This design was run with modified .lib files in place of the original ASAP7 PDK's. Gate delays, capacitances and power were changed (see the excerpt below), so these are not the results of the original ASAP7. The PDK's .lef, .gds and wire RC files are unchanged.

===== src/rtl/partial_engine_if.sv =====
// Handshake and data bus for the partial-parity encode engine: operands in, one
// registered result out per accepted input set.
interface partial_engine_if #(
   parameter int K_MAX         = 8,
   parameter int W             = 4,
   parameter int PACKET_LENGTH = 2
);
   logic                               in_valid;
   logic [K_MAX*W*W-1:0]               bitmatrix;
   logic [K_MAX*W*PACKET_LENGTH-1:0]   data;
   logic [W*K_MAX*PACKET_LENGTH-1:0]   mask;
   logic                               out_valid;
   logic [W*PACKET_LENGTH-1:0]         result;

   modport master (output in_valid, bitmatrix, data, mask, input out_valid, result);
   modport slave  (input in_valid, bitmatrix, data, mask, output out_valid, result);
endinterface


===== src/rtl/partial_engine.sv =====
// GF(2) bit-matrix multiply, per-bit mask and cross-packet XOR tree, with a single
// output register stage; one input set per cycle, one cycle of latency.
module partial_engine #(
   parameter int K_MAX         = 8,
   parameter int W             = 4,
   parameter int PACKET_LENGTH = 2
) (
   input  logic              clk,
   input  logic              rst_n,
   partial_engine_if.slave   bus
);
   localparam int PL     = PACKET_LENGTH;
   localparam int LEVELS = $clog2(K_MAX);

   // Node count at tree level l; odd leftovers are carried up unchanged.
   function automatic int cnt(input int l);
      return (K_MAX + (1 << l) - 1) >> l;
   endfunction

   function automatic int off(input int l);
      int s;
      s = 0;
      for (int j = 0; j < l; j++) s += cnt(j);
      return s;
   endfunction

   localparam int NODES = off(LEVELS + 1);

   logic [PL-1:0]   prod   [K_MAX][W];
   logic [PL-1:0]   masked [W][K_MAX];
   logic [PL-1:0]   pool   [W][NODES];
   logic [W*PL-1:0] res;

   always_comb begin
      for (int k = 0; k < K_MAX; k++) begin
         for (int r = 0; r < W; r++) begin
            prod[k][r] = '0;
            for (int c = 0; c < W; c++)
               if (bus.bitmatrix[(k*W+c)*W+r]) prod[k][r] ^= bus.data[(k*W+c)*PL +: PL];
         end
      end
   end

   // AND before any XOR so masked-off slots cannot leak unknowns into the tree.
   always_comb begin
      for (int r = 0; r < W; r++)
         for (int k = 0; k < K_MAX; k++)
            masked[r][k] = prod[k][r] & bus.mask[(r*K_MAX+k)*PL +: PL];
   end

   for (genvar r = 0; r < W; r++) begin : g_row
      for (genvar k = 0; k < K_MAX; k++) begin : g_leaf
         assign pool[r][k] = masked[r][k];
      end
      for (genvar l = 0; l < LEVELS; l++) begin : g_lvl
         for (genvar i = 0; i < cnt(l + 1); i++) begin : g_node
            localparam int SRC = off(l) + 2*i;
            localparam int DST = off(l + 1) + i;
            if (2*i + 1 < cnt(l)) begin : g_pair
               assign pool[r][DST] = pool[r][SRC] ^ pool[r][SRC+1];
            end else begin : g_pass
               assign pool[r][DST] = pool[r][SRC];
            end
         end
      end
      assign res[r*PL +: PL] = pool[r][NODES-1];
   end

   always_ff @(posedge clk or negedge rst_n) begin
      if (!rst_n) begin
         bus.result    <= '0;
         bus.out_valid <= 1'b0;
      end else begin
         bus.out_valid <= bus.in_valid;
         if (bus.in_valid) bus.result <= res;
      end
   end
endmodule


===== src/flat_wrapper.sv =====
// flat-port wrapper written by rule: the top's interface ports become plain ports
module partial_engine_flat 
#(
   parameter int K_MAX         = 8,
   parameter int W             = 4,
   parameter int PACKET_LENGTH = 2
)
  (clk, rst_n, bus_in_valid, bus_bitmatrix, bus_data, bus_mask, bus_out_valid, bus_result);
  partial_engine_if #(.K_MAX(K_MAX), .W(W), .PACKET_LENGTH(PACKET_LENGTH)) bus_i ();
  input  logic clk;
  input  logic rst_n;
  input wire logic [$bits(bus_i.in_valid)-1:0] bus_in_valid;
  input wire logic [$bits(bus_i.bitmatrix)-1:0] bus_bitmatrix;
  input wire logic [$bits(bus_i.data)-1:0] bus_data;
  input wire logic [$bits(bus_i.mask)-1:0] bus_mask;
  output wire logic [$bits(bus_i.out_valid)-1:0] bus_out_valid;
  output wire logic [$bits(bus_i.result)-1:0] bus_result;
  assign bus_i.in_valid = bus_in_valid;
  assign bus_i.bitmatrix = bus_bitmatrix;
  assign bus_i.data = bus_data;
  assign bus_i.mask = bus_mask;
  assign bus_out_valid = bus_i.out_valid;
  assign bus_result = bus_i.result;
  partial_engine #(.K_MAX(K_MAX), .W(W), .PACKET_LENGTH(PACKET_LENGTH)) u_core (.clk(clk), .rst_n(rst_n), .bus(bus_i));
endmodule

===== config.mk =====
export PLATFORM = asap7
export DESIGN_NAME = partial_engine_flat
export DESIGN_NICKNAME = d
export VERILOG_FILES = /design/src/rtl/partial_engine_if.sv /design/src/rtl/partial_engine.sv /design/src/flat_wrapper.sv
export SDC_FILE = /design/constraint.sdc
export NUM_CORES = 1
export LEC_CHECK = 0
export BUFFER_PORTS_ARGS = -buffer_cell BUFx2_ASAP7_75t_R
export CORE_MARGIN = 1
export CORE_UTILIZATION = 30
export CORNER = TC
export CTS_BUF_LIST = BUFx8_ASAP7_75t_R
export CTS_CLUSTER_SIZE = 28
export DETAILED_ROUTE_END_ITERATION = 6
export HOLD_SLACK_MARGIN = 6.0
export SLEW_MARGIN = 5
export SYNTH_ARGS = -nofsm -noshare
export SYNTH_HDL_FRONTEND = slang
export SYNTH_SLANG_ARGS = --single-unit
export TC_NLDM_LIB_FILES = /design/modified/asap7sc7p5t_AO_RVT_TT_nldm_211120.lib /design/modified/asap7sc7p5t_INVBUF_RVT_TT_nldm_220122.lib /design/modified/asap7sc7p5t_OA_RVT_TT_nldm_211120.lib /design/modified/asap7sc7p5t_SIMPLE_RVT_TT_nldm_211120.lib /design/modified/asap7sc7p5t_SEQ_RVT_TT_nldm_220123.lib

===== constraint.sdc =====
# times in ps, capacitances in fF
create_clock -name clk -period 220 [get_ports clk]
set_input_delay 11 -clock clk [delete_from_list [all_inputs] [get_ports clk]]
set_output_delay 11 -clock clk [all_outputs]
set_load 3 [all_outputs]

===== asap7_excerpts/config.mk =====
# Some lines of asap7/config.mk
# The design's config.mk overrides what is set with ?=.
export DONT_USE_CELLS          = *x1p*_ASAP7* *xp*_ASAP7*
export DONT_USE_CELLS          += SDF* ICG*
export PLACE_DENSITY ?= 0.60
export MIN_ROUTING_LAYER       ?= M2
export MIN_CLK_ROUTING_LAYER   ?= M4
export MAX_ROUTING_LAYER       ?= M7

===== asap7_excerpts/tech.lef =====
# Some lines of asap7/lef/asap7_tech_1x_201209.lef
LAYER M2
  TYPE ROUTING ;
  DIRECTION HORIZONTAL ;
  WIDTH 0.018 ;
  PITCH 0.045 0.036 ;
END M2
LAYER M3
  TYPE ROUTING ;
  DIRECTION VERTICAL ;
  PITCH 0.036 ;
  WIDTH 0.018 ;
END M3
LAYER M4
  TYPE ROUTING ;
  DIRECTION HORIZONTAL ;
  PITCH 0.048 ;
  WIDTH 0.024 ;
END M4
LAYER M5
  TYPE ROUTING ;
  DIRECTION VERTICAL ;
  PITCH 0.048 ;
  WIDTH 0.024 ;
END M5
LAYER M6
  TYPE ROUTING ;
  DIRECTION HORIZONTAL ;
  PITCH 0.064 ;
  WIDTH 0.032 ;
END M6
LAYER M7
  TYPE ROUTING ;
  DIRECTION VERTICAL ;
  PITCH 0.064 ;
  WIDTH 0.032 ;
  TYPE ROUTING ;
  DIRECTION VERTICAL ;
END M7
# Some lines of asap7/lef/asap7sc7p5t_28_R_1x_220121a.lef
SITE asap7sc7p5t
  CLASS CORE ;
  SIZE 0.054 BY 0.270 ;
END asap7sc7p5t

===== asap7_excerpts/setRC.tcl =====
# Some lines of asap7/setRC.tcl
# Resistance in kohm and capacitance in fF, per um of wire. Final timing uses extracted values instead.
set_layer_rc -layer M2 -resistance 4.62311E-02 -capacitance 1.84542E-01
set_layer_rc -layer M3 -resistance 3.63251E-02 -capacitance 1.53955E-01
set_layer_rc -layer M4 -resistance 2.03083E-02 -capacitance 1.89434E-01
set_layer_rc -layer M5 -resistance 1.93005E-02 -capacitance 1.71593E-01
set_layer_rc -layer M6 -resistance 1.18619E-02 -capacitance 1.76146E-01
set_layer_rc -layer M7 -resistance 1.25311E-02 -capacitance 1.47030E-01
set_wire_rc -signal -resistance 3.23151E-02 -capacitance 1.73323E-01
set_wire_rc -clock -resistance 5.13971E-02 -capacitance 1.44549E-01

===== asap7_excerpts/modified/cells.lib =====
/* modified .lib: these are not the original PDK's values */
/* Excerpt of the modified library that the flow read. It holds, for a selection of cell families,
   the type with the most total area after synthesis of run 1. It also covers part of the worst
   setup path after layout of run 1. Some of that path's arcs have their delay table, with only the
   index points near the path's slews and loads. Where several tables fit an arc's edges, the
   slowest sets its delay; tables that set no delay on this path are left out. The other tables are
   samples, cut to their first index points. Units and nominal conditions, the same in each file,
   are given once. Other cells, attributes and tables are omitted. */
/* /design/modified/asap7sc7p5t_AO_RVT_TT_nldm_211120.lib (modified) */
library (asap7sc7p5t_AO_RVT_TT_nldm_211120) {
  delay_model : table_lookup;
  capacitive_load_unit (1,ff);
  leakage_power_unit : "1pW";
  time_unit : "1ps";
  voltage_unit : "1V";
  input_threshold_pct_fall : 50;
  input_threshold_pct_rise : 50;
  nom_voltage : 0.7;
  output_threshold_pct_fall : 50;
  output_threshold_pct_rise : 50;
  slew_lower_threshold_pct_fall : 10;
  slew_lower_threshold_pct_rise : 10;
  slew_upper_threshold_pct_fall : 90;
  slew_upper_threshold_pct_rise : 90;
  lu_table_template (delay_template_7x7_x1) {
    variable_1 : input_net_transition;
    variable_2 : total_output_net_capacitance;
  }
  power_lut_template (power_template_7x7_x1) {
    variable_1 : input_transition_time;
    variable_2 : total_output_net_capacitance;
  }
  cell (AO211x2_ASAP7_75t_R) {
    area : 0.23328;
    leakage_power () {
      value : 135.191;
    }
    pin (Y) {
      direction : output;
      function : "(A1 * A2) + (B) + (C)";
      timing () {
        related_pin : "B";
        timing_sense : positive_unate;
        timing_type : combinational;
        when : "(A1 * !A2 * !C)";
        cell_rise (delay_template_7x7_x1) {
          index_1 ("5, 10");
          index_2 ("1.44, 2.88");
          values ( \
            "19.6354, 22.7876", \
            "21.0881, 24.2327" \
          );
        }
      }
      internal_power () {
        related_pin : "C";
        when : "(!A1 * !A2 * !B)";
        rise_power (power_template_7x7_x1) {
          index_1 ("5, 10");
          index_2 ("1.44, 2.88");
          values ( \
            "0.169711, 0.178709", \
            "0.16141, 0.170158" \
          );
        }
      }
    }
    pin (A1) {
      direction : input;
      capacitance : 0.768954;
      rise_capacitance : 0.756266;
      fall_capacitance : 0.768954;
    }
    pin (A2) {
      direction : input;
      capacitance : 0.724531;
      rise_capacitance : 0.718074;
      fall_capacitance : 0.724531;
    }
    pin (B) {
      direction : input;
      capacitance : 0.697114;
      rise_capacitance : 0.685471;
      fall_capacitance : 0.697114;
    }
    pin (C) {
      direction : input;
      capacitance : 0.730889;
      rise_capacitance : 0.730889;
      fall_capacitance : 0.729339;
    }
  }
}
/* /design/modified/asap7sc7p5t_INVBUF_RVT_TT_nldm_220122.lib (modified) */
library (asap7sc7p5t_INVBUF_RVT_TT_nldm_211120) {
  lu_table_template (delay_template_7x7_x1) {
    variable_1 : input_net_transition;
    variable_2 : total_output_net_capacitance;
  }
  cell (BUFx2_ASAP7_75t_R) {
    area : 0.0729;
    leakage_power () {
      value : 107.777;
    }
    pin (Y) {
      direction : output;
      function : "A";
      timing () {
        related_pin : "A";
        timing_sense : positive_unate;
        timing_type : combinational;
        cell_rise (delay_template_7x7_x1) {
          index_1 ("5, 10, 20");
          index_2 ("2.88, 5.76");
          values ( \
            "14.1413, 18.3136", \
            "15.3341, 19.5828", \
            "17.6053, 21.7592" \
          );
        }
      }
    }
    pin (A) {
      direction : input;
      capacitance : 0.443452;
      rise_capacitance : 0.443452;
      fall_capacitance : 0.443411;
    }
  }
  cell (INVx1_ASAP7_75t_R) {
    area : 0.04374;
    leakage_power () {
      value : 42.4618;
    }
    pin (Y) {
      direction : output;
      function : "!A";
      timing () {
        related_pin : "A";
        timing_sense : negative_unate;
        timing_type : combinational;
        cell_rise (delay_template_7x7_x1) {
          index_1 ("5, 10, 20");
          index_2 ("0.72, 1.44, 2.88");
          values ( \
            "6.76901, 9.64443, 15.264", \
            "8.52537, 11.3836, 16.9666", \
            "11.3613, 14.9632, 20.7413" \
          );
        }
      }
    }
    pin (A) {
      direction : input;
      capacitance : 0.402953;
      rise_capacitance : 0.402953;
      fall_capacitance : 0.402771;
    }
  }
}
/* /design/modified/asap7sc7p5t_OA_RVT_TT_nldm_211120.lib (modified) */
library (asap7sc7p5t_OA_RVT_TT_nldm_211120) {
  lu_table_template (delay_template_7x7_x1) {
    variable_1 : input_net_transition;
    variable_2 : total_output_net_capacitance;
  }
  cell (OA211x2_ASAP7_75t_R) {
    area : 0.11664;
    leakage_power () {
      value : 120.419;
    }
    pin (Y) {
      direction : output;
      function : "(A1 * B * C) + (A2 * B * C)";
      timing () {
        related_pin : "B";
        timing_sense : positive_unate;
        timing_type : combinational;
        when : "(A1 * !A2 * C)";
        cell_rise (delay_template_7x7_x1) {
          index_1 ("10, 20, 40");
          index_2 ("1.44, 2.88, 5.76");
          values ( \
            "18.5853, 21.3191, 25.8878", \
            "20.1639, 22.8963, 27.4606", \
            "23.2816, 25.9637, 30.554" \
          );
        }
      }
    }
    pin (A1) {
      direction : input;
      capacitance : 0.327022;
      rise_capacitance : 0.323692;
      fall_capacitance : 0.327022;
    }
    pin (A2) {
      direction : input;
      capacitance : 0.346328;
      rise_capacitance : 0.346156;
      fall_capacitance : 0.346328;
    }
    pin (B) {
      direction : input;
      capacitance : 0.263854;
      rise_capacitance : 0.263854;
      fall_capacitance : 0.259658;
    }
    pin (C) {
      direction : input;
      capacitance : 0.270984;
      rise_capacitance : 0.270984;
      fall_capacitance : 0.265224;
    }
  }
  cell (OA31x2_ASAP7_75t_R) {
    area : 0.2187;
    pin (Y) {
      direction : output;
      function : "(A1 * B1) + (A2 * B1) + (A3 * B1)";
      timing () {
        related_pin : "A2";
        timing_sense : positive_unate;
        timing_type : combinational;
        cell_rise (delay_template_7x7_x1) {
          index_1 ("5, 10");
          index_2 ("1.44, 2.88");
          values ( \
            "17.1166, 19.7204", \
            "18.081, 20.6916" \
          );
        }
      }
    }
    pin (A1) {
      direction : input;
      capacitance : 0.590777;
      rise_capacitance : 0.579927;
      fall_capacitance : 0.590777;
    }
    pin (A2) {
      direction : input;
      capacitance : 0.593832;
      rise_capacitance : 0.58407;
      fall_capacitance : 0.593832;
    }
    pin (A3) {
      direction : input;
      capacitance : 0.712639;
      rise_capacitance : 0.712639;
      fall_capacitance : 0.711654;
    }
    pin (B1) {
      direction : input;
      capacitance : 0.336206;
      rise_capacitance : 0.336206;
      fall_capacitance : 0.331013;
    }
  }
}
/* /design/modified/asap7sc7p5t_SIMPLE_RVT_TT_nldm_211120.lib (modified) */
library (asap7sc7p5t_SIMPLE_RVT_TT_nldm_211120) {
  lu_table_template (delay_template_7x7_x1) {
    variable_1 : input_net_transition;
    variable_2 : total_output_net_capacitance;
  }
  power_lut_template (power_template_7x7_x1) {
    variable_1 : input_transition_time;
    variable_2 : total_output_net_capacitance;
  }
  cell (AND2x2_ASAP7_75t_R) {
    area : 0.08748;
    leakage_power () {
      value : 76.3909;
    }
    pin (Y) {
      direction : output;
      function : "(A * B)";
      timing () {
        related_pin : "B";
        timing_sense : positive_unate;
        timing_type : combinational;
        cell_rise (delay_template_7x7_x1) {
          index_1 ("5, 10, 20");
          index_2 ("1.44, 2.88");
          values ( \
            "17.6425, 20.9297", \
            "19.1482, 22.4291", \
            "21.922, 25.1787" \
          );
        }
      }
      internal_power () {
        related_pin : "B";
        rise_power (power_template_7x7_x1) {
          index_1 ("5, 10");
          index_2 ("1.44, 2.88");
          values ( \
            "0.134825, 0.140928", \
            "0.132221, 0.138257" \
          );
        }
      }
    }
    pin (A) {
      direction : input;
      capacitance : 0.362494;
      rise_capacitance : 0.362494;
      fall_capacitance : 0.352577;
    }
    pin (B) {
      direction : input;
      capacitance : 0.394741;
      rise_capacitance : 0.394519;
      fall_capacitance : 0.394741;
    }
  }
  cell (NAND2x1_ASAP7_75t_R) {
    area : 0.08748;
    leakage_power () {
      value : 66.6019;
    }
    pin (Y) {
      direction : output;
      function : "(!A) + (!B)";
      timing () {
        related_pin : "A";
        timing_sense : negative_unate;
        timing_type : combinational;
        cell_rise (delay_template_7x7_x1) {
          index_1 ("5, 10, 20");
          index_2 ("0.72, 1.44, 2.88");
          values ( \
            "11.1035, 14.2752, 20.4614", \
            "12.939, 16.2148, 22.3803", \
            "16.8532, 20.0673, 26.3093" \
          );
        }
      }
    }
    pin (A) {
      direction : input;
      capacitance : 0.732735;
      rise_capacitance : 0.732735;
      fall_capacitance : 0.705939;
    }
    pin (B) {
      direction : input;
      capacitance : 0.732845;
      rise_capacitance : 0.731744;
      fall_capacitance : 0.732845;
    }
  }
  cell (OR2x2_ASAP7_75t_R) {
    area : 0.08748;
    leakage_power () {
      value : 124.654;
    }
    pin (Y) {
      direction : output;
      function : "(A) + (B)";
      timing () {
        related_pin : "A";
        timing_sense : positive_unate;
        timing_type : combinational;
        cell_rise (delay_template_7x7_x1) {
          index_1 ("5, 10");
          index_2 ("1.44, 2.88, 5.76");
          values ( \
            "20.9329, 24.7499, 31.578", \
            "22.9289, 26.7639, 33.5951" \
          );
        }
      }
    }
    pin (A) {
      direction : input;
      capacitance : 0.390172;
      rise_capacitance : 0.381503;
      fall_capacitance : 0.390172;
    }
    pin (B) {
      direction : input;
      capacitance : 0.400988;
      rise_capacitance : 0.400988;
      fall_capacitance : 0.40006;
    }
  }
  cell (TIEHIx1_ASAP7_75t_R) {
    area : 0.04374;
    leakage_power () {
      value : 0.771613;
    }
    pin (H) {
      direction : output;
      function : "1";
    }
  }
  cell (XNOR2x1_ASAP7_75t_R) {
    area : 0.17496;
    leakage_power () {
      value : 118.497;
    }
    pin (Y) {
      direction : output;
      function : "(A * B) + (!A * !B)";
      internal_power () {
        related_pin : "B";
        when : "!A";
        rise_power (power_template_7x7_x1) {
          index_1 ("5, 10");
          index_2 ("0.72, 1.44, 2.88");
          values ( \
            "0.347821, 0.34987, 0.350928", \
            "0.344936, 0.346684, 0.349582" \
          );
        }
      }
    }
    pin (A) {
      direction : input;
      capacitance : 1.41319;
      rise_capacitance : 1.38231;
      fall_capacitance : 1.41319;
    }
    pin (B) {
      direction : input;
      capacitance : 1.41021;
      rise_capacitance : 1.40006;
      fall_capacitance : 1.41021;
    }
  }
  cell (XOR2x2_ASAP7_75t_R) {
    area : 0.16038;
    pin (Y) {
      direction : output;
      function : "(A * !B) + (!A * B)";
      timing () {
        related_pin : "A";
        timing_sense : negative_unate;
        timing_type : combinational;
        when : "B";
        cell_rise (delay_template_7x7_x1) {
          index_1 ("10, 20");
          index_2 ("1.44, 2.88");
          values ( \
            "25.6866, 28.5783", \
            "28.1611, 31.022" \
          );
        }
      }
    }
    pin (A) {
      direction : input;
      capacitance : 0.856378;
      rise_capacitance : 0.780407;
      fall_capacitance : 0.856378;
    }
    pin (B) {
      direction : input;
      capacitance : 0.903989;
      rise_capacitance : 0.903989;
      fall_capacitance : 0.896833;
    }
  }
}
/* /design/modified/asap7sc7p5t_SEQ_RVT_TT_nldm_220123.lib (modified) */
library (asap7sc7p5t_SEQ_RVT_TT_nldm_220123) {
  lu_table_template (delay_template_7x7) {
    variable_1 : input_net_transition;
    variable_2 : total_output_net_capacitance;
  }
  cell (DFFASRHQNx1_ASAP7_75t_R) {
    area : 0.37908;
    leakage_power () {
      value : 236.615;
    }
    pin (QN) {
      direction : output;
      function : "IQN";
      timing () {
        related_pin : "CLK";
        timing_sense : non_unate;
        timing_type : rising_edge;
        cell_rise (delay_template_7x7) {
          index_1 ("5, 10");
          index_2 ("0.72, 1.44, 2.88");
          values ( \
            "36.9259, 40.6603, 46.8012", \
            "38.1677, 41.9008, 48.0459" \
          );
        }
      }
    }
    pin (CLK) {
      direction : input;
      capacitance : 0.45827;
      rise_capacitance : 0.45827;
      fall_capacitance : 0.456485;
    }
    pin (D) {
      direction : input;
      capacitance : 0.556062;
      rise_capacitance : 0.556062;
      fall_capacitance : 0.553167;
    }
    pin (RESETN) {
      direction : input;
      capacitance : 0.732392;
      rise_capacitance : 0.732392;
      fall_capacitance : 0.729951;
    }
    pin (SETN) {
      direction : input;
      capacitance : 1.06866;
      rise_capacitance : 1.06647;
      fall_capacitance : 1.06866;
    }
    ff (IQN,IQNN) {
      clear : "!SETN";
      clocked_on : "CLK";
      next_state : "!D";
      preset : "!RESETN";
    }
  }
}

(results with the modified .lib)
# [Yosys cells after proc, flatten, opt, wreduce, memory -nomap -nowiden]
# Index checks and enable logic that the tools add are counted.
[totals] wordCells=286 latchBits=0 mem_count=0 rom_bits=0 ramBits=0 reg_bits=9 input_bits=259
[op_classes] reduce_logical=0 div=0 shifts=0 addsub=0 n_bitwise=156 magnitude_cmp=0 multipliers=0 n_eq_ne=0 mux=128
[ops] op="2-to-1 mux 2 bit" count=128
[ops] op="XOR 2 bit" count=124
[ops] op="bitwise AND 2 bit" count=32

# [Depth between registers and ports, before layout]
# Gate-level depths: netlist of run 1.
[depth] ltp_word=11 mapped_depth=7 depth_no_buf=7

# [Least setup slack after synthesis of run 1]
# Ideal clock, no wire load.
[synth_timing] kind="input to register" from="input bus_bitmatrix[48]" to="register, netlist name u_core.bus.result[1]" slack_ps=50.9 arrival_ps=155.8 stages=7 path_buffers=0 path_cell_list="AND2x2 XNOR2x2 XOR2x2 AO211x2 AO211x2 OA211x2 OA31x2"
[synth_between] elab_chain_cells=11
[synth_rtl] element="from (decl)" line="flat_wrapper.sv:13" rtl="input wire logic [$bits(bus_i.bitmatrix)-1:0] bus_bitmatrix;"
[synth_rtl] element="2-to-1 mux 2 bit (*)" line="partial_engine.sv:39" rtl="if (bus.bitmatrix[(k*W+c)*W+r]) prod[k][r] ^= bus.data[(k*W+c)*PL +: PL];"
[synth_rtl] element="XOR 2 bit" line="partial_engine.sv:39"
[synth_rtl] element="2-to-1 mux 2 bit (*)" line="partial_engine.sv:39"
[synth_rtl] element="XOR 2 bit" line="partial_engine.sv:39"
[synth_rtl] element="2-to-1 mux 2 bit (*)" line="partial_engine.sv:39"
[synth_rtl] element="XOR 2 bit" line="partial_engine.sv:39"
[synth_rtl] element="2-to-1 mux 2 bit (*)" line="partial_engine.sv:39"
[synth_rtl] element="bitwise AND 2 bit (*)" line="partial_engine.sv:48" rtl="masked[r][k] = prod[k][r] & bus.mask[(r*K_MAX+k)*PL +: PL];"
[synth_rtl] element="XOR 2 bit (*) (3 in series)" line="partial_engine.sv:60" rtl="assign pool[r][DST] = pool[r][SRC] ^ pool[r][SRC+1];"
# Every way passes the cells marked *; elsewhere a longest branch is shown, timed or not.
# A chain may end at the register's enable or synchronous reset.

# [Worst setup path after layout of run 1]
[layout_timing] from="input bus_data[61]" to="register, netlist name u_core.bus.result[7]"
[layout_between] elab_chain_cells=8
[layout_rtl] element="from (decl)" line="flat_wrapper.sv:14" rtl="input wire logic [$bits(bus_i.data)-1:0] bus_data;"
[layout_rtl] element="XOR 2 bit (*)" line="partial_engine.sv:39"
[layout_rtl] element="2-to-1 mux 2 bit (*)" line="partial_engine.sv:39"
[layout_rtl] element="XOR 2 bit" line="partial_engine.sv:39"
[layout_rtl] element="2-to-1 mux 2 bit (*)" line="partial_engine.sv:39"
[layout_rtl] element="bitwise AND 2 bit (*)" line="partial_engine.sv:48"
[layout_rtl] element="XOR 2 bit (*) (3 in series)" line="partial_engine.sv:60"
# Marked as above.

# [Cells and area after synthesis of run 1, for the excerpt's cell types]
[synth_cell_usage] lib_cell="XNOR2x1" count=122 area_um2=21.345
[synth_cell_usage] lib_cell="AND2x2" count=191 area_um2=16.709
[synth_cell_usage] lib_cell="AO211x2" count=48 area_um2=11.197
[synth_cell_usage] lib_cell="NAND2x1" count=76 area_um2=6.648
[synth_cell_usage] lib_cell="OA211x2" count=56 area_um2=6.532
[synth_cell_usage] lib_cell="XOR2x2" count=32 area_um2=5.132
[synth_cell_usage] lib_cell="DFFASRHQNx1" count=9 area_um2=3.412
[synth_cell_usage] lib_cell="INVx1" count=66 area_um2=2.887
[synth_cell_usage] lib_cell="OA31x2" count=8 area_um2=1.750
[synth_cell_usage] lib_cell="OR2x2" count=16 area_um2=1.400
[synth_cell_usage] lib_cell="BUFx2" count=1 area_um2=0.073
[synth_cell_usage] lib_cell="TIEHIx1" count=1 area_um2=0.044
[synth_cell_usage] lib_cell="other types (5)" count=123 area_um2=19.654
[synth_cell_usage] lib_cell="total" count=749 area_um2=96.782

# [Worst setup path after layout of run 1, arc by arc]
# Loads are pin plus wire capacitance. Wire resistance can move a delay away from a plain table lookup.
[layout_launch] kind="input to register" port_arrival_ps=11.0
[layout_path_arcs] lib_cell="BUFx2" pins="A to Y" edge_in_out="rise to rise" input_wire_delay_ps=0.0 in_slew_ps=0.1 fanout=4 output_load_fF=2.96 arc_delay_ps=13.0 out_arrival_ps=24.0
[layout_path_arcs] lib_cell="AND2x2" pins="B to Y" edge_in_out="rise to rise" input_wire_delay_ps=0.2 in_slew_ps=11.9 fanout=1 output_load_fF=1.09 arc_delay_ps=18.9 out_arrival_ps=43.1
[layout_path_arcs] lib_cell="XNOR2x2" pins="B to Y" edge_in_out="rise to fall" input_wire_delay_ps=0.1 in_slew_ps=9.3 fanout=2 output_load_fF=3.27 arc_delay_ps=30.0 out_arrival_ps=73.2
[layout_path_arcs] lib_cell="XOR2x2" pins="A to Y" edge_in_out="fall to rise" input_wire_delay_ps=0.7 in_slew_ps=14.6 fanout=2 output_load_fF=1.13 arc_delay_ps=26.2 out_arrival_ps=100.1
[layout_path_arcs] lib_cell="AO211x2" pins="B to Y" edge_in_out="rise to rise" input_wire_delay_ps=0.1 in_slew_ps=8.5 fanout=1 output_load_fF=0.83 arc_delay_ps=19.3 out_arrival_ps=119.5
[layout_path_arcs] lib_cell="AO211x2" pins="A1 to Y" edge_in_out="rise to rise" input_wire_delay_ps=0.1 in_slew_ps=9.1 fanout=2 output_load_fF=2.65 arc_delay_ps=26.8 out_arrival_ps=146.3
[layout_path_arcs] lib_cell="OA211x2" pins="B to Y" edge_in_out="rise to rise" input_wire_delay_ps=1.0 in_slew_ps=16.6 fanout=1 output_load_fF=0.63 arc_delay_ps=18.1 out_arrival_ps=165.4
[layout_path_arcs] lib_cell="OA31x2" pins="A2 to Y" edge_in_out="rise to rise" input_wire_delay_ps=0.0 in_slew_ps=7.1 fanout=1 output_load_fF=0.64 arc_delay_ps=16.1 out_arrival_ps=181.5
[layout_path_end] arrival_ps=181.5 t_required_ps=236.7 slack_ps=55.2

(results with the modified .lib)
==> impl_metrics.toml, run 1 <==
[logic_synthesis]
syn_area_per_cell_um2 = 0.1292
yosys_warnings = 1
seq_area_frac_synth = 0.03525
async_reset_ff_frac = 1.000
synth_top_area_cell = "XNOR2x1"
synthTopCellsByCount = "AND2x2, XNOR2x1, NAND2x1"
syn_inst = 749
ys_seq_elements = 9
ys_types = 17
yosysTopAreaCellShare = 0.2205
synth_ff_type = "DFFASRHQNx1"
synth.most_common_cell = "AND2x2"
synthTopCellsByArea = "XNOR2x1, AND2x2, XNOR2x2"
syn_area_um2 = 96.78

[floorplanning]
die-width_um = 19.96
die_y_um = 19.96
coreArea_um2 = 319.5
rows = 66
start_util = 0.3029
ios = 268
dieArea_um2 = 398.4

[sta]
hold_viol_final = 0
fin_crit_sh = 0.7492
maxSlewHeadroom = 0.6033
min_period_ps = 164.8
slew_viol_final = 0
rsz0062_at_grt = "false"
fin_skew_ps = 0
worst_pin_slew_ps = 126.9
fmax_mhz = 6067
tns_ps = 0
setup_viol = 0

[finish]
drive_above_1_share = 0.6880
num-nets-final = 1292
final_cell_count_no_fill = 1164
postLayoutCellArea_um2 = 121.3
syn2layout_area_growth_pct = 25.38
insertedDiodeCount = 0

[routing]
first_pass_iters = 3
avgViaCountPerCell = 6.448
drcViolationCount = 0
drt_iter0_drc = 89
wl_per_cell_um = 2.288
antenna_left = 0
vias = 7506
drt_wl_total_mm = 2.663

[clock_network]
htreeDepth = 1
cts_tree = "built"
cts_max_path_buffers = 2
clock-sinks = 9
numCtsBuffers = 3
cts_repair_resize_count = 0
clock_latency_ps = 29
cts.clk_slew.worst_paths_ps = 8
clockRootBuffer = "BUFx8"

[worst_setup_path]
start_kind = "input port"
cp.arrival_ps = 182
cp.required_ps = 237
crit_path_end_kind = "flop"
cp_max_fo = 4
crit_type = "in -> reg"

[hold_path]
hold_path.class = "in -> reg"

[global_route]
grt_pass1_vias = 7376
overflow = 0
grt_pass1_wl_mm = 4.006
grt_max_degree = 17
grt.total_usage = 0.08034

[power_and_ir_drop]
power.leakage_nw = 58.77
p_per_area_nw_per_um2 = 7204
max-vdd-ir-drop_uv = 2030
power.total_mw = 0.8742

[placement]
dp_hpwl_mm = 2.508
port_buffers = 267
gp_congestion = 0.5857
dpl_cell_area_um2 = 120.4
placed_cells = 1155

[status]
status = "complete, no violations"

[flow_run]
cap_violations = 0
## metrics by stage
step / hold WS, ps / worst slack (ps) / util
CTS: 7.223 / 52.94 / 0.3798
global placement: 13.49 / 23.56 / 0.3768
finish: 7.806 / 55.18 / 0.3798
global route: 7.597 / 48.25 / 0.3798
detailed placement: 13.60 / 23.16 / 0.3768
floorplan: -4.237 / 50.90 / -
## path summary, 6_finish.rpt
kind / depth (start not counted) / slack, ps / startpoint / end
max in group asynchronous: 4 / 197 / rst_n / u_core.bus.result[1]
max reg2reg: 2 / 127 / u_core.bus.result[5] / u_core.bus.result[5]
min in group asynchronous: 4 / 13 / rst_n / u_core.bus.out_valid
max: 8 / 55 / bus_data[61] / u_core.bus.result[7]
min: 3 / 8 / bus_in_valid / u_core.bus.out_valid
min reg2reg: 2 / 54 / u_core.bus.result[0] / u_core.bus.result[0]
## area by class of cell
cell class | count | area [um^2]
clock inverter | 1 | 0.08748
tap | 132 | 3.849
fill | 1689 | 198.1
clock buffer | 3 | 0.5249
multi-input combinational | 672 | 90.37
sequential | 9 | 3.412
timing repair buffer | 272 | 19.83
inverter | 66 | 2.887
tie | 9 | 0.3937
## repair_timing
action | CTS | global route
setup buffers | 0 | 0
endpoints found under the hold margin | 10 | 0
hold buffers | 5 | 0
## worst max-delay path: stages
cell and delay, ps:
BUFx2 13, AND2x2 19, XNOR2x2 30, XOR2x2 26, AO211x2 19, AO211x2 27
OA211x2 18, OA31x2 16
## per-layer routing
metal | wire (um) | share of wire | global-route usage
M4 | 331 | 0.12 | 0.03696
M7 | 0 | 0 | 0
M6 | 0 | 0 | 0
M3 | 1143 | 0.43 | 0.1473
M2 | 1056 | 0.40 | 0.1851
M5 | 132 | 0.050 | 0.02497
## cells in the final DEF, fill, tap and decap left out
cell type,netlist,final
OA211x2,56,56
OA31x2,8,8
OR2x2,16,16
AND2x4,9,9
DFFASRHQNx1,9,9
BUFx2,1,272
INVx1,66,66
AO221x1,16,16
TIEHIx1,1,9
INVx4,0,1
XOR2x2,32,32
NAND2x1,76,76
AND2x2,191,191
XNOR2x1,122,122
XNOR2x2,70,70
AOI211x1,24,24
AO211x2,48,48
NAND2x2,4,4
BUFx8,0,3
## state kept, by name, summed over array words and instances, names as in the netlist
name,cells
u_core.bus.out_valid,1
u_core.bus.result,8
## cells by family (layout without fill, tap and decap cells)
family,count (synthesis),count (layout),share of synthesized area
xor+xnor,224,224,0.3896
flops,9,9,0.03525
buf+inv,67,342,0.03058
simple gates,296,296,0.2754
compound gates,152,152,0.2688
other cells,1,9,0.0004519
## power by group
part / internal, mW / leakage, nW / switching (mW)
combinational: 0.445 / 56.8 / 0.312
clock: 0.0335 / 0.651 / 0.0228
sequential: 0.0519 / 1.36 / 0.00942
total: 0.530 / 58.8 / 0.344
Note: power is estimated with default switching activity, not from simulation.
==> run 2: changes to the inputs <==
Clock period 220 ps to 135 ps, I/O delays scaled along.
(results with the modified .lib)
==> impl_metrics.toml, run 2 (synthesis results as in run 1) <==
[clock_network]
clock_latency_ps = 29
numCtsBuffers = 3
clock-sinks = 9
htreeDepth = 1
cts.clk_slew.worst_paths_ps = 8
cts_tree = "built"
cts_max_path_buffers = 2
clockRootBuffer = "BUFx8"

[global_route]
grt_pass1_vias = 7694
grt_max_degree = 17
overflow = 0
grt_pass1_wl_mm = 4.115
grt.total_usage = 0.08206

[worst_setup_path]
cp_slowest_cell = "AO221x1"
cp.arrival_ps = 172
crit_path_end_kind = "flop"
start_kind = "input port"
regToRegStartpoint = "u_core.bus.result[6]"
worstPathCellList = "BUFx12f -> BUFx6f -> NAND2x2 -> XNOR2x1 -> XNOR2x2 -> AO221x1 -> OA211x2 -> AOI211x1 -> OA31x2"
cp.required_ps = 151
rr_endpoint = "u_core.bus.result[6]"
reg2reg_depth = 2
r2r_slack_ps = 43
slowest_delay_ps = 29
critPathLaunch = "bus_bitmatrix[93]"
crit_type = "in -> reg"
cp_max_fo = 3

[placement]
place_ws_ps = -55.51
placed_cells = 1179
gp_congestion = 0.5963
dp_hpwl_mm = 2.524
port_buffers = 267

[power_and_ir_drop]
max-vdd-ir-drop_uv = 2464
power.leakage_nw = 75.16
p_per_area_nw_per_um2 = 11250

[sta]
hold_ws_ps = 7.946
finalWorstSetupSlack_ps = -20.37
fmax_mhz = 6436
min_period_ps = 155.4
slew_viol_final = 0
worst_pin_slew_ps = 36.06
maxSlewHeadroom = 0.8873
rsz0062_at_grt = "true"
setup_viol = 8
fin_crit_sh = 1.151
hold_viol_final = 0
tns_ps = -126.8
fin_skew_ps = 0

[finish]
syn2layout_area_growth_pct = 40.86
top_regs = "u_core.bus.result (8), u_core.bus.out_valid (1)"
final_common_cell = "BUFx2"
insertedDiodeCount = 0
multiInputGateArea_um2 = 96.02
drive_above_1_share = 0.7249
ff_latch_area_um2 = 3.412
layout_common_cells = "BUFx2, AND2x2, XNOR2x1"
top_register = "u_core.bus.result"
final_cell_count_no_fill = 1197
num-nets-final = 1325
n_fill_cell = 1568
largest_reg_flops = 8

[hold_path]
hold_path.class = "in -> async"

[floorplanning]
rows = 66
dieArea_um2 = 398.4
die-width_um = 19.96
coreArea_um2 = 319.5
die_y_um = 19.96
start_util = 0.3029
ios = 268

[routing]
antenna_left = 0
drt_iter0_drc = 74
wl_per_cell_um = 2.294
drcViolationCount = 0
avgViaCountPerCell = 6.330
drt_wl_total_mm = 2.746
vias = 7577
first_pass_iters = 4

[status]
status = "complete, but fails checks"
violations = "negative setup slack"

[flow_run]
cap_violations = 0
==> run 2: changes by cell type in the layout (fill, tap and decap cells not counted) <==
cell | before | now
AND2x4 | 9 | 77
BUFx12f | 0 | 20
BUFx6f | 0 | 22
BUFx3 | 0 | 56
NAND2x2 | 4 | 33
BUFx2 | 272 | 191
NAND2x1 | 76 | 47
AND2x2 | 191 | 123
BUFx4f | 0 | 16
==> run 2: layout make-up <==
type	count	share of cell area
tie cells	9	0.002888
clock inverters	1	0.0006417
clock buffers	3	0.003850
flip-flops and latches	9	0.02503
repair buffers	305	0.2138
multi-input cells	672	0.7044
inverters	66	0.02118
well taps	132	0.02824
==> run 2: what timing repair did <==
action | in CTS | in global routing
hold buffers | 6 | 0
pin swaps | 153 | 112
hold endpoints to repair | 10 | 0
endpoints found under the setup margin | 8 | 8
setup buffers | 7 | 1
resized for setup | 200 | 47
==> run 2: worst max-delay path by stage <==
stage,endpoint,slack [ps],depth (start not counted)
2_1_floorplan,u_core.bus.result[1],-26,7
3_3_place_gp,u_core.bus.result[2],-55,9
3_5_place_dp,u_core.bus.result[2],-56,9
4_1_cts,u_core.bus.result[2],-22,9
5_1_grt,u_core.bus.result[2],-28,9
6_report,u_core.bus.result[2],-20,9
==> run 2: routing by layer <==
metal | GRT usage | vias up | wire length (um)
M7 | 0 | - | 0
M6 | 0 | 0 | 0
M5 | 0.02960 | 0 | 158
M4 | 0.03648 | 113 | 337
M3 | 0.1592 | 482 | 1239
M2 | 0.1763 | 4056 | 1011
M1 | - | 2926 | -
==> run 2: worst max-delay path: cells and delay by family <==
| family | cells | cell delay (ps) |
|---|---|---|
| compound gates | 4 | 85 |
| buf+inv | 2 | 19 |
| xor+xnor | 2 | 49 |
| simple gates | 1 | 9 |
==> run 2: metrics by stage <==
| stage | total power [mW] | utilization | instance area (um^2) |
|---|---|---|---|
| final | 1.534 | 0.4267 | 136.3 |
| after floorplan | 1.085 | - | 100.0 |
| after detailed placement | 1.381 | 0.3927 | 125.4 |
| after global routing | 1.603 | 0.4267 | 136.3 |
| after global placement | 1.375 | 0.3927 | 125.4 |
| after CTS | 1.535 | 0.4205 | 134.3 |
==> run 2: report_power, final <==
| group | internal [mW] | switching [mW] | leakage (nW) |
|---|---|---|---|
| logic | 0.808 | 0.535 | 73.2 |
| clock network | 0.0546 | 0.0364 | 0.651 |
| registers | 0.0846 | 0.0153 | 1.36 |
